$ cat config.mk
export PLATFORM = asap7
export DESIGN_NAME = fmul_booth_seq_flat
export DESIGN_NICKNAME = d
export VERILOG_FILES = /design/src/rtl/fmul_booth_seq_if.sv /design/src/rtl/fmul_booth_seq.sv /design/src/flat_wrapper.sv
export SDC_FILE = /design/constraint.sdc
export NUM_CORES = 1
export LEC_CHECK = 0
export ABC_AREA = 1
export BUFFER_PORTS_ARGS = -buffer_cell BUFx4_ASAP7_75t_R
export CORE_ASPECT_RATIO = 1.4
export CORE_MARGIN = 0.75
export CORE_UTILIZATION = 28
export CORNER = BC
export DETAILED_ROUTE_END_ITERATION = 8
export PLACE_DENSITY_LB_ADDON = 0.1
export REMOVE_ABC_BUFFERS = 1
export SLEW_MARGIN = 15
export SYNTH_ARGS = -nofsm -noshare
export SYNTH_HDL_FRONTEND = slang
export SYNTH_SLANG_ARGS = --single-unit
$ cat constraint.sdc
# times in ps, capacitances in fF
create_clock -name iCLOCK -period 1040 [get_ports iCLOCK]
set_clock_uncertainty 15 [all_clocks]
set_input_delay 312 -clock iCLOCK [delete_from_list [all_inputs] [get_ports iCLOCK]]
set_output_delay 312 -clock iCLOCK [all_outputs]
set_load 2 [all_outputs]
$ cat src/rtl/fmul_booth_seq_if.sv
// Request/result handshake bundle for the sequential radix-4 Booth multiplier.
interface fmul_booth_seq_if #(
    parameter int PL_N = 24
);
    logic              iREQ_VALID;
    logic              oREQ_BUSY;
    logic [PL_N-1:0]   iREQ_DATA0;
    logic [PL_N-1:0]   iREQ_DATA1;
    logic              oOUT_VALID;
    logic              iOUT_BUSY;
    logic [2*PL_N-1:0] oOUT_DATA;

    modport master (
        output iREQ_VALID, iREQ_DATA0, iREQ_DATA1, iOUT_BUSY,
        input  oREQ_BUSY, oOUT_VALID, oOUT_DATA
    );

    modport slave (
        input  iREQ_VALID, iREQ_DATA0, iREQ_DATA1, iOUT_BUSY,
        output oREQ_BUSY, oOUT_VALID, oOUT_DATA
    );
endinterface

$ cat src/rtl/fmul_booth_seq.sv
// Unsigned PL_N x PL_N multiplier, iterative radix-4 Booth, one group per cycle.
// Optional macro FMUL_BOOTH_SEQ_ZERO_SKIP_EN: a zero operand bypasses CALC.
module fmul_booth_seq #(
    parameter int PL_N = 24
) (
    input  logic            iCLOCK,
    input  logic            inRESET,
    input  logic            iFLUSH,
    fmul_booth_seq_if.slave bus
);
    localparam int ACC_W = 2*PL_N + 4;
    localparam int GRP_N = PL_N/2 + 1;
    localparam int CNT_W = $clog2(GRP_N + 1);
    localparam logic [CNT_W-1:0] CNT_LAST = CNT_W'(GRP_N - 1);

    typedef enum logic [1:0] {IDLE, CALC, DONE} state_t;

    state_t                   state;
    state_t                   state_n;
    logic                     accept;
    logic signed [ACC_W-1:0]  acc;
    logic signed [ACC_W-1:0]  xs;
    logic [PL_N+2:0]          ysh;
    logic [CNT_W-1:0]         cnt;
    logic                     unused_hi;

    function automatic logic signed [ACC_W-1:0] booth_pp(
        input logic [2:0]              grp,
        input logic signed [ACC_W-1:0] x
    );
        logic signed [ACC_W-1:0] pp;
        case (grp)
            3'b001, 3'b010: pp = x;
            3'b011:         pp = x <<< 1;
            3'b100:         pp = -(x <<< 1);
            3'b101, 3'b110: pp = -x;
            default:        pp = '0;
        endcase
        return pp;
    endfunction

    always_ff @(posedge iCLOCK or negedge inRESET) begin
        if (!inRESET)
            state <= IDLE;
        else
            state <= state_n;
    end

    always_comb begin
        state_n = state;
        accept  = 1'b0;
        if (iFLUSH) begin
            state_n = IDLE;
        end else begin
            case (state)
                IDLE: begin
                    if (bus.iREQ_VALID) begin
                        accept  = 1'b1;
                        state_n = CALC;
`ifdef FMUL_BOOTH_SEQ_ZERO_SKIP_EN
                        if (bus.iREQ_DATA0 == '0 || bus.iREQ_DATA1 == '0)
                            state_n = DONE;
`endif
                    end
                end
                CALC:    if (cnt == CNT_LAST) state_n = DONE;
                DONE:    if (!bus.iOUT_BUSY) state_n = IDLE;
                default: state_n = IDLE;
            endcase
        end
    end

    // Multiplicand shifts left and multiplier shifts right by one group each cycle,
    // so the current group is always ysh[2:0] (bit 0 starts as the implicit zero).
    always_ff @(posedge iCLOCK or negedge inRESET) begin
        if (!inRESET) begin
            acc <= '0;
            xs  <= '0;
            ysh <= '0;
            cnt <= '0;
        end else if (accept) begin
            acc <= '0;
            xs  <= {{(ACC_W-PL_N){1'b0}}, bus.iREQ_DATA0};
            ysh <= {2'b00, bus.iREQ_DATA1, 1'b0};
            cnt <= '0;
        end else if (state == CALC && !iFLUSH) begin
            acc <= acc + booth_pp(ysh[2:0], xs);
            xs  <= xs <<< 2;
            ysh <= ysh >> 2;
            cnt <= cnt + 1'b1;
        end
    end

    // The final sum is non-negative and fits in 2*PL_N bits; the guard bits only
    // carry sign during intermediate negative partial sums.
    assign unused_hi     = ^acc[ACC_W-1:2*PL_N];
    assign bus.oREQ_BUSY  = (state != IDLE);
    assign bus.oOUT_VALID = (state == DONE);
    assign bus.oOUT_DATA  = acc[2*PL_N-1:0];
endmodule

$ cat src/flat_wrapper.sv
// flat-port wrapper written by rule: the top's interface ports become plain ports
module fmul_booth_seq_flat 
#(
    parameter int PL_N = 24
)
  (iCLOCK, inRESET, iFLUSH, bus_iREQ_VALID, bus_iREQ_DATA0, bus_iREQ_DATA1, bus_iOUT_BUSY, bus_oREQ_BUSY, bus_oOUT_VALID, bus_oOUT_DATA);
  fmul_booth_seq_if #(.PL_N(PL_N)) bus_i ();
  input  logic iCLOCK;
  input  logic inRESET;
  input  logic iFLUSH;
  input wire logic [$bits(bus_i.iREQ_VALID)-1:0] bus_iREQ_VALID;
  input wire logic [$bits(bus_i.iREQ_DATA0)-1:0] bus_iREQ_DATA0;
  input wire logic [$bits(bus_i.iREQ_DATA1)-1:0] bus_iREQ_DATA1;
  input wire logic [$bits(bus_i.iOUT_BUSY)-1:0] bus_iOUT_BUSY;
  output wire logic [$bits(bus_i.oREQ_BUSY)-1:0] bus_oREQ_BUSY;
  output wire logic [$bits(bus_i.oOUT_VALID)-1:0] bus_oOUT_VALID;
  output wire logic [$bits(bus_i.oOUT_DATA)-1:0] bus_oOUT_DATA;
  assign bus_i.iREQ_VALID = bus_iREQ_VALID;
  assign bus_i.iREQ_DATA0 = bus_iREQ_DATA0;
  assign bus_i.iREQ_DATA1 = bus_iREQ_DATA1;
  assign bus_i.iOUT_BUSY = bus_iOUT_BUSY;
  assign bus_oREQ_BUSY = bus_i.oREQ_BUSY;
  assign bus_oOUT_VALID = bus_i.oOUT_VALID;
  assign bus_oOUT_DATA = bus_i.oOUT_DATA;
  fmul_booth_seq #(.PL_N(PL_N)) u_core (.iCLOCK(iCLOCK), .inRESET(inRESET), .iFLUSH(iFLUSH), .bus(bus_i));
endmodule
$ cat asap7_excerpts/config.mk
# Some lines of asap7/config.mk
# The design's config.mk overrides what is set with ?=.
export DONT_USE_CELLS          = *x1p*_ASAP7* *xp*_ASAP7*
export DONT_USE_CELLS          += SDF* ICG*
export IO_PLACER_H             ?= M4
export IO_PLACER_V             ?= M5
export PLACE_DENSITY ?= 0.60
export MIN_ROUTING_LAYER       ?= M2
export MIN_CLK_ROUTING_LAYER   ?= M4
export MAX_ROUTING_LAYER       ?= M7
$ cat asap7_excerpts/tech.lef
# Some lines of asap7/lef/asap7_tech_1x_201209.lef
LAYER M2
  TYPE ROUTING ;
  DIRECTION HORIZONTAL ;
  WIDTH 0.018 ;
  PITCH 0.045 0.036 ;
END M2
LAYER M3
  TYPE ROUTING ;
  DIRECTION VERTICAL ;
  PITCH 0.036 ;
  WIDTH 0.018 ;
END M3
LAYER M4
  TYPE ROUTING ;
  DIRECTION HORIZONTAL ;
  PITCH 0.048 ;
  WIDTH 0.024 ;
END M4
LAYER M5
  TYPE ROUTING ;
  DIRECTION VERTICAL ;
  PITCH 0.048 ;
  WIDTH 0.024 ;
END M5
LAYER M6
  TYPE ROUTING ;
  DIRECTION HORIZONTAL ;
  PITCH 0.064 ;
  WIDTH 0.032 ;
END M6
LAYER M7
  TYPE ROUTING ;
  DIRECTION VERTICAL ;
  PITCH 0.064 ;
  WIDTH 0.032 ;
  TYPE ROUTING ;
  DIRECTION VERTICAL ;
END M7
# Some lines of asap7/lef/asap7sc7p5t_28_R_1x_220121a.lef
SITE asap7sc7p5t
  CLASS CORE ;
  SIZE 0.054 BY 0.270 ;
END asap7sc7p5t
$ cat asap7_excerpts/setRC.tcl
# Some lines of asap7/setRC.tcl
# kohm/um and fF/um, for estimates until the routed wires are extracted.
set_layer_rc -layer M2 -resistance 4.62311E-02 -capacitance 1.84542E-01
set_layer_rc -layer M3 -resistance 3.63251E-02 -capacitance 1.53955E-01
set_layer_rc -layer M4 -resistance 2.03083E-02 -capacitance 1.89434E-01
set_layer_rc -layer M5 -resistance 1.93005E-02 -capacitance 1.71593E-01
set_layer_rc -layer M6 -resistance 1.18619E-02 -capacitance 1.76146E-01
set_layer_rc -layer M7 -resistance 1.25311E-02 -capacitance 1.47030E-01
set_wire_rc -signal -resistance 3.23151E-02 -capacitance 1.73323E-01
set_wire_rc -clock -resistance 5.13971E-02 -capacitance 1.44549E-01
$ cat asap7_excerpts/cells.lib
/* Excerpt of the cell library that the flow read, with its values unchanged. It holds, for a
   selection of cell families, the type with the most total area after synthesis. Some cells of the
   worst setup path after layout are included. Some of that path's arcs have their delay table, with
   only the index points near the path's slews and loads. Units and nominal conditions, the same in
   each file, are given once. Other cells, attributes and tables are omitted. */
/* asap7/lib/NLDM/asap7sc7p5t_INVBUF_RVT_FF_nldm_220122.lib.gz */
library (asap7sc7p5t_INVBUF_RVT_FF_nldm_211120) {
  delay_model : table_lookup;
  capacitive_load_unit (1,ff);
  leakage_power_unit : "1pW";
  time_unit : "1ps";
  voltage_unit : "1V";
  nom_temperature : 0;
  nom_voltage : 0.77;
  operating_conditions (PVT_0P77V_0C) {
    process : 1;
    temperature : 0;
    voltage : 0.77;
  }
  lu_table_template (delay_template_7x7_x1) {
    variable_1 : input_net_transition;
    variable_2 : total_output_net_capacitance;
  }
  cell (BUFx4_ASAP7_75t_R) {
    area : 0.10206;
    pin (Y) {
      direction : output;
      function : "A";
      max_capacitance : 184.32;
      timing () {
        related_pin : "A";
        timing_sense : positive_unate;
        timing_type : combinational;
        cell_fall (delay_template_7x7_x1) {
          index_1 ("5, 10");
          index_2 ("2.88, 5.76");
          values ( \
            "18.9473, 21.5124", \
            "20.4529, 23.065" \
          );
        }
      }
    }
    pin (A) {
      direction : input;
      capacitance : 0.581966;
    }
  }
  cell (INVx1_ASAP7_75t_R) {
    area : 0.04374;
    pin (Y) {
      direction : output;
      function : "!A";
      max_capacitance : 46.08;
      timing () {
        related_pin : "A";
        timing_sense : negative_unate;
        timing_type : combinational;
        cell_rise (delay_template_7x7_x1) {
          index_1 ("10, 20, 40, 80, 160, 320");
          index_2 ("0.72, 1.44, 2.88, 5.76, 11.52, 23.04, 46.08");
          values ( \
            "6.61307, 8.77241, 12.5882, 20.1878, 35.2695, 65.3812, 125.717", \
            "8.68634, 11.5546, 16.0743, 23.6779, 38.7117, 68.7532, 129.057", \
            "11.5826, 15.3862, 21.4407, 30.6086, 45.8807, 76.0423, 136.01", \
            "15.5679, 20.7902, 28.861, 41.2033, 59.6935, 89.9615, 149.886", \
            "21.3729, 28.3053, 39.0587, 55.8996, 80.5968, 117.616, 178.899", \
            "30.1036, 39.2435, 53.6985, 75.924, 109.691, 159.007, 233.942" \
          );
        }
      }
    }
    pin (A) {
      direction : input;
      capacitance : 0.683716;
    }
  }
}
/* asap7/lib/NLDM/asap7sc7p5t_OA_RVT_FF_nldm_211120.lib.gz */
library (asap7sc7p5t_OA_RVT_FF_nldm_211120) {
  lu_table_template (delay_template_7x7_x1) {
    variable_1 : input_net_transition;
    variable_2 : total_output_net_capacitance;
  }
  cell (OA21x2_ASAP7_75t_R) {
    area : 0.10206;
    pin (Y) {
      direction : output;
      function : "(A1 * B) + (A2 * B)";
      max_capacitance : 92.16;
      timing () {
        related_pin : "A1";
        timing_sense : positive_unate;
        timing_type : combinational;
        cell_rise (delay_template_7x7_x1) {
          index_1 ("10, 20");
          index_2 ("1.44, 2.88");
          values ( \
            "17.2546, 19.8084", \
            "20.0816, 22.6091" \
          );
        }
      }
    }
    pin (A1) {
      direction : input;
      capacitance : 0.618357;
    }
    pin (A2) {
      direction : input;
      capacitance : 0.64849;
    }
    pin (B) {
      direction : input;
      capacitance : 0.636321;
    }
  }
  cell (OAI21x1_ASAP7_75t_R) {
    area : 0.11664;
    leakage_power () {
      value : 91.5746;
    }
    pin (Y) {
      direction : output;
      function : "(!A1 * !A2) + (!B)";
      max_capacitance : 46.08;
    }
    pin (A1) {
      direction : input;
      capacitance : 1.23921;
    }
    pin (A2) {
      direction : input;
      capacitance : 1.07892;
    }
    pin (B) {
      direction : input;
      capacitance : 1.37889;
    }
  }
}
/* asap7/lib/NLDM/asap7sc7p5t_SIMPLE_RVT_FF_nldm_211120.lib.gz */
library (asap7sc7p5t_SIMPLE_RVT_FF_nldm_250407) {
  lu_table_template (delay_template_7x7) {
    variable_1 : input_net_transition;
    variable_2 : total_output_net_capacitance;
  }
  cell (AND3x1_ASAP7_75t_R) {
    area : 0.08748;
    pin (Y) {
      direction : output;
      function : "(A * B * C)";
      max_capacitance : 46.08;
      timing () {
        related_pin : "A";
        timing_sense : positive_unate;
        timing_type : combinational;
        cell_rise (delay_template_7x7) {
          index_1 ("160, 320");
          index_2 ("0.72, 1.44, 2.88, 5.76");
          values ( \
            "34.8629, 37.6854, 42.2992, 50.426", \
            "44.3464, 47.5245, 52.4611, 60.7998" \
          );
        }
      }
    }
    pin (A) {
      direction : input;
      capacitance : 0.653322;
    }
    pin (B) {
      direction : input;
      capacitance : 0.612447;
    }
    pin (C) {
      direction : input;
      capacitance : 0.645417;
    }
  }
  cell (NAND2x1_ASAP7_75t_R) {
    area : 0.08748;
    cell_leakage_power : 73.0228;
    leakage_power () {
      value : 73.0228;
    }
    pin (Y) {
      direction : output;
      function : "(!A) + (!B)";
      max_capacitance : 46.08;
    }
    pin (A) {
      direction : input;
      capacitance : 1.07898;
    }
    pin (B) {
      direction : input;
      capacitance : 1.08055;
    }
  }
  cell (NOR2x2_ASAP7_75t_R) {
    area : 0.1458;
    pin (Y) {
      direction : output;
      function : "(!A * !B)";
      max_capacitance : 92.16;
      timing () {
        related_pin : "A";
        timing_sense : negative_unate;
        timing_type : combinational;
        cell_fall (delay_template_7x7) {
          index_1 ("80, 160");
          index_2 ("11.52, 23.04, 46.08, 92.16");
          values ( \
            "39.1611, 55.9979, 83.5882, 137.283", \
            "51.4539, 73.5418, 107.884, 163.325" \
          );
        }
      }
    }
    pin (A) {
      direction : input;
      capacitance : 2.10831;
    }
    pin (B) {
      direction : input;
      capacitance : 2.22658;
    }
  }
}
/* asap7/lib/NLDM/asap7sc7p5t_SEQ_RVT_FF_nldm_220123.lib */
library (asap7sc7p5t_SEQ_RVT_FF_nldm_220123) {
  cell (DFFASRHQNx1_ASAP7_75t_R) {
    area : 0.37908;
    leakage_power () {
      value : 190.671;
    }
    pin (QN) {
      direction : output;
      function : "IQN";
      max_capacitance : 46.08;
    }
    pin (CLK) {
      direction : input;
      capacitance : 0.503152;
    }
    pin (D) {
      direction : input;
      capacitance : 0.623429;
    }
    pin (RESETN) {
      direction : input;
      capacitance : 0.802909;
    }
    pin (SETN) {
      direction : input;
      capacitance : 1.16446;
    }
    ff (IQN,IQNN) {
      clear : "!SETN";
      clocked_on : "CLK";
      next_state : "!D";
      preset : "!RESETN";
    }
  }
}
# After elaboration in Yosys (flattened, before gate mapping)
# Index checks and enable logic that the tools add are counted.
[classes]
addsub = 4
n_reduce_logical = 8
n_mux = 19
eq_ne = 12
[ops]
columns = ["operator", "n"]
rows = [
  ["2-to-1 mux 52 bit", 6],
  ["case mux 52 bit (4 select lines)", 1],
  ["negation 52 bit", 2],
  ["2-to-1 mux 27 bit", 2],
  ["adder 52 bit", 1],
  ["== test 3 bit (second input constant)", 3],
  ["2-to-1 mux 2 bit", 4],
  ["2-to-1 mux 4 bit", 2],
  ["== test 3 x 2 -> 1 bit (second input constant)", 2],
  ["!= test 3 bit (second input constant)", 2],
  ["case mux 2 bit (3 select lines)", 1],
  ["adder 4 x 1 -> 4 bit (second input constant)", 1],
  ["== test 4 bit (second input constant)", 1],
  ["nonzero test 2 bit", 2],
  ["OR reduction 2 bit", 2],
  ["== test 3 x 1 -> 1 bit (second input constant)", 1],
  ["2-to-1 mux 1 bit", 3],
  ["!= test 3 x 2 -> 1 bit (second input constant)", 1],
  ["AND reduction 3 bit", 1],
  ["== test 2 x 1 -> 1 bit (second input constant)", 1],
  ["== test 2 bit (second input constant)", 1],
  ["logical NOT 2 bit", 1],
  ["logical AND 1 bit", 1],
  ["logical NOT 1 bit", 1],
]
[totals]
inputBits = 53
wordCells = 48
out_inout_bits = 50
regBits = 137

# Logic depth before layout (Yosys ltp)
[logic_depth]
ltp_word = 8
ltp_mapped = 23
mapped_depth_nobuf = 22

# Worst setup path after synthesis
# Ideal clock, no wire load.
[synth_timing]
path_kind = "in2reg"
start = "input iFLUSH"
end = "register u_core.cnt[3]"
n_path_buf = 0
setup_slack_ps = 561.8
t_required_ps = 1010.3
path_stages = 7
t_arrival_ps = 448.5
setup_ps = 14.7
path_cell_list = "INVx1 > AND3x1 > NOR2x1 > INVx1 > AND3x1 > OA21x2 > OA21x2"
[synth_between]
elab_chain_cells = 3
word_cells_on_any_way = 5
cone_classes = "2 x mux; 3 x reduce/logical"
[synth_lines]
columns = ["item", "line_no", "text"]
rows = [
  ["from (decl)", "flat_wrapper.sv:10", "input logic iFLUSH;"],
  ["logical NOT 1 bit", "fmul_booth_seq.sv:86", "end else if (state == CALC && !iFLUSH) begin"],
  ["logical AND 1 bit", "fmul_booth_seq.sv:86", ""],
  ["nonzero test 2 bit (no source line)", "--", ""],
  ["to (signal assigned)", "fmul_booth_seq.sv:90", "cnt <= cnt + 1'b1;"],
  ["to (decl)", "fmul_booth_seq.sv:24", "logic [CNT_W-1:0] cnt;"],
]
# Parallel ways exist; a longest one is shown, timed or not.
# A chain may end at the register's enable or synchronous reset.

# Final worst setup path
# Same ends and word-level chain as after synthesis.

# Use of the excerpt's cells after synthesis
[synth_cells_by_type]
columns = ["cell", "n", "total_area_um2"]
rows = [
  ["DFFASRHQNx1", 127, 48.143],
  ["NAND2x1", 296, 25.894],
  ["OAI21x1", 168, 19.596],
  ["INVx1", 270, 11.810],
  ["AND3x1", 55, 4.811],
  ["NOR2x2", 24, 3.499],
  ["OA21x2", 23, 2.347],
  ["types not in the excerpt (35)", 853, 97.905],
  ["all cells", 1816, 214.005],
]

# Slew, load and delay along the final worst setup path
# Extracted parasitics: loads include the wires, and delays are computed at the effective capacitance, not at the whole load.
[layout_launch]
path_kind = "in2reg"
port_arrival_ps = 312.0
[layout_path_arcs]
columns = ["cell", "pins", "edge_in_out", "input_wire_delay_ps", "input_slew_ps", "output_load_fF", "arc_delay_ps", "out_arrival_ps"]
rows = [
  ["BUFx4", "A -> Y", "fall -> fall", 0.0, 0.1, 3.97, 18.3, 330.3],
  ["INVx1", "A -> Y", "fall -> rise", 0.6, 11.1, 1.34, 8.7, 339.6],
  ["AND3x2", "B -> Y", "rise -> rise", 0.1, 11.0, 33.45, 48.8, 388.5],
  ["NOR2x2", "A -> Y", "rise -> fall", 31.2, 149.7, 28.75, 69.6, 489.3],
  ["INVx1", "A -> Y", "fall -> rise", 10.1, 122.2, 23.65, 98.1, 597.5],
  ["AND3x1", "A -> Y", "rise -> rise", 1.0, 169.8, 1.50, 38.5, 637.0],
  ["OA21x2", "A1 -> Y", "rise -> rise", 0.1, 16.1, 0.72, 17.7, 654.8],
  ["OA21x2", "B -> Y", "rise -> rise", 0.1, 7.0, 0.69, 15.3, 670.1],
]
[layout_path_end]
t_arrival_ps = 670.1
t_required_ps = 1069.0
setup_slack_ps = 398.9

==> results.txt <==
The largest fanout of any net on the critical path is 39. Setup repair after global routing left no endpoint under its margin. The unique cell type count in the Yosys netlist came out at 42. The number of remaining DRC errors is 0. The worst setup path is launched from a primary input. The time the final worst path needs with I/O delays and setup is 641 ps. A synthesized cell averages 0.118 um^2. The number of pins with negative max-slew slack in the final report is 0. By area the synthesized netlist is led by DFFASRHQNx1, NAND2x1, OAI21x1. In this run the cell area measured after placement is 232 um^2. The number of max-cap violations came out at 0.

The total via count in the routed design is 16401. Setup total negative slack on the finished layout was measured at 0 ps. The net switching share of the total power came out at 53.1%.

Hold repair after CTS inserted 0 buffers. The top-level I/O count came out at 103. The clock tree buffer depth came out at 2.

The maximum vdd drop came out at 1800 uV. The largest net degree at the start of global routing is 73. 0 antenna diodes ended up in the layout.

The final estimated routing congestion in global placement came out at 0.586. The detailed router put a total of 2.33 mm of wire on M2. For the worst setup path, the data required time is 1069 ps. The clock latency of the later-clocked register in the worst-skew pair came out at 66 ps.

Sequential cells were found to cover 22.5% of the synthesized design area. The average via count per standard cell came out at 7.28. The combinational group share of total power came out at 67.7%. After synthesis, the most frequently instantiated cells are NAND2x1, INVx1, NOR2x1.

The vertical die dimension is 34.2 um. Among all cell types in the netlist, the one instantiated most often is NAND2x1. The total of warnings raised by yosys is 1. The count of instances resized after the clock tree is built is 0. The detailed-routing iteration count for the pre-antenna-repair pass is 5.

After clock tree synthesis, the clock-pin slew on the worst setup and hold paths is 11 ps. The aggregate global-route resource usage came out at 9.17%. The sum of M3 wire segment lengths after detailed routing came out at 3.72 mm. The wire length per cell is 2.84 um. The total routed wirelength is 6.40 mm.

The analysis attributes to cell leakage a power of 137 nW. The global-route wire length before repair is 9.38 mm. The share of total power dissipated in the clock network is 15.7%.

The count of buffers added on input and output ports is 102. The placed wire-length estimate is 5.02 mm. The run finished with clean final reports. The worst path arrival time is 670 ps. The die footprint is 851 um^2. In this run, CTS created clock tree buffers numbering 17. For this configuration, the core starts out at a cell density of 28.3%. The proportion of netlist area held by the largest area contributor is 22.5%. The post-CTS setup buffer count is 0.

The final-report setup violation count came out at 0. The share of synthesized registers carrying an async set or reset is 100%. The share of the cycle needed by the critical path after routing came out at 61.6%. The tree is rooted in a BUFx8.

The M4 routed wirelength is 249 um. The synthesized instance count is 1816. The cell total after placement is 2222. The proportion of layout cells with a drive suffix above 1 came out at 18.5%. The worst setup path is captured at a register. The total internal power came out at 0.000809 W. The count of nets left with antenna violations once routing finished came out at 0. The leading register cell type out of synthesis is DFFASRHQNx1. The final cell count without fillers is 2254. The design area is 239 um^2.

The cell type with the highest aggregate area in the netlist is DFFASRHQNx1. The tightest min-delay check is of the reg -> reg type. The post-synthesis sequential element count is 127. The area growth from synthesis to layout is 11.8%. The number of nets in the layout came out at 2056.

The max-slew headroom at the worst pin is 21.8%. The number of levels the H-tree was split into came out at 4. The number of clock sinks is 127.

Per report_power, the sequential group accounts for 16.6% of the total. The core outline area came out at 756 um^2. The net switching power figure came out at 0.000917 W. The number of DRC markers after the initial detailed-route iteration is 374.

The total count of hold-check failures in the final report is 0. The top achievable clock speed is 1.56 GHz. The remaining global-route overflow is 0. The power density over cell area is 7220 nW/um^2. The transition time of the tightest slew-check pin came out at 250 ps. The mapped netlist covers 214 um^2. The die boundary width came out at 24.9 um. The number of global-route vias before repair came out at 15296. The standard-cell row count is 120. TritonCTS built the clock tree. The class of the most critical setup path is in -> reg.
==> kinds of logic (layout without fill, tap and decap cells) <==
kind of cell    after synthesis  in the layout  synth area share, %
compound gates              498            498                 27.7
fa+ha+maj                     5              5                0.341
simple gates                756            756                 35.0
flops                       127            127                 22.5
xor+xnor                     78             78                 5.85
other cells                   1            127               0.0204
buf+inv                     351            423                 8.58
==> layer usage <==
layer / GRT usage, % / part of all wire [%] / vias to the layer above
M7: 0 / 0 / -
M6: 0 / 0 / 0
M5: 1.49 / 1.4 / 0
M4: 1.54 / 3.9 / 90
M3: 22.1 / 58 / 519
M2: 18.6 / 36 / 9554
M1: - / - / 6238
==> state kept, by name (all words and copies together), names as in the netlist <==
| signal | flops |
|---|---|
| u_core.acc | 48 |
| u_core.xs | 48 |
| u_core.ysh | 25 |
| u_core.cnt | 4 |
| u_core.state | 2 |
==> per-stage QoR <==
stage / setup WS (ps) / total power [W] / hold WS (ps) / utilization [%]
after global placement: 365 / 0.00146 / 23.5 / 30.7
final: 399 / 0.00173 / 24.3 / 31.6
after CTS: 417 / 0.00174 / 24.2 / 31.6
after floorplan: 44.7 / 0.00126 / 21.4 / -
after global routing: 409 / 0.00180 / 26.0 / 31.6
after detailed placement: 353 / 0.00146 / 23.9 / 30.7
==> area by class of cell <==
type / instances / area (um^2)
Tap cell: 240 / 7.00
Sequential cell: 127 / 48.1
Clock buffer: 20 / 5.83
Multi-Input combinational cell: 1337 / 148
Timing Repair Buffer: 111 / 11.4
Inverter: 281 / 12.5
Clock inverter: 11 / 1.18
Fill cell: 3781 / 517
Tie cell: 127 / 5.55
==> placed cells by master (no fill, tap or decap), types with 15 or more instances in the layout <==
cell         Yosys  routed
AND2x2          44      44
AND3x1          55      53
AO21x1          33      33
AO221x1         45      45
AO32x1          59      59
AOI21x1        124     124
AOI22x1         20      20
BUFx16f          0      17
BUFx4            0     102
DFFASRHQNx1    127     127
INVx1          270     270
NAND2x1        296     296
NAND2x2         31      31
NAND3x1         59      59
NOR2x1         216     215
NOR2x2          24      25
OA21x2          23      23
OAI21x1        168     168
OAI22x1         15      15
TIEHIx1          1     127
XOR2x2          76      76
==> critical path: stages <==
cell and delay [ps]:
BUFx4 18, INVx1 9, AND3x2 49, NOR2x2 70, INVx1 98, AND3x1 38, OA21x2 18, OA21x2 15
==> power groups by stage <==
stage / combinational [W] / clock [W] / sequential [W]
after floorplan: 0.000976 / 0 / 0.000281
after global placement: 0.00117 / 0 / 0.000290
after detailed placement: 0.00117 / 0 / 0.000290
after CTS: 0.00118 / 0.000277 / 0.000287
after global routing: 0.00123 / 0.000283 / 0.000291
final: 0.00117 / 0.000272 / 0.000286
==> worst paths after layout <==
| kind | startpoint | to | slack (ps) | depth (start not counted) |
|---|---|---|---|---|
| min in group asynchronous | inRESET | u_core.ysh[14] | 252 | 1 |
| hold / removal | u_core.acc[1] | u_core.acc[1] | 24 | 1 |
| setup reg to reg | u_core.ysh[2] | u_core.acc[43] | 468 | 18 |
| hold reg to reg | u_core.acc[1] | u_core.acc[1] | 24 | 1 |
| setup / recovery | iFLUSH | u_core.cnt[3] | 399 | 8 |
| max in group asynchronous | inRESET | u_core.acc[15] | 605 | 2 |
(Power assumes the default switching activity.)
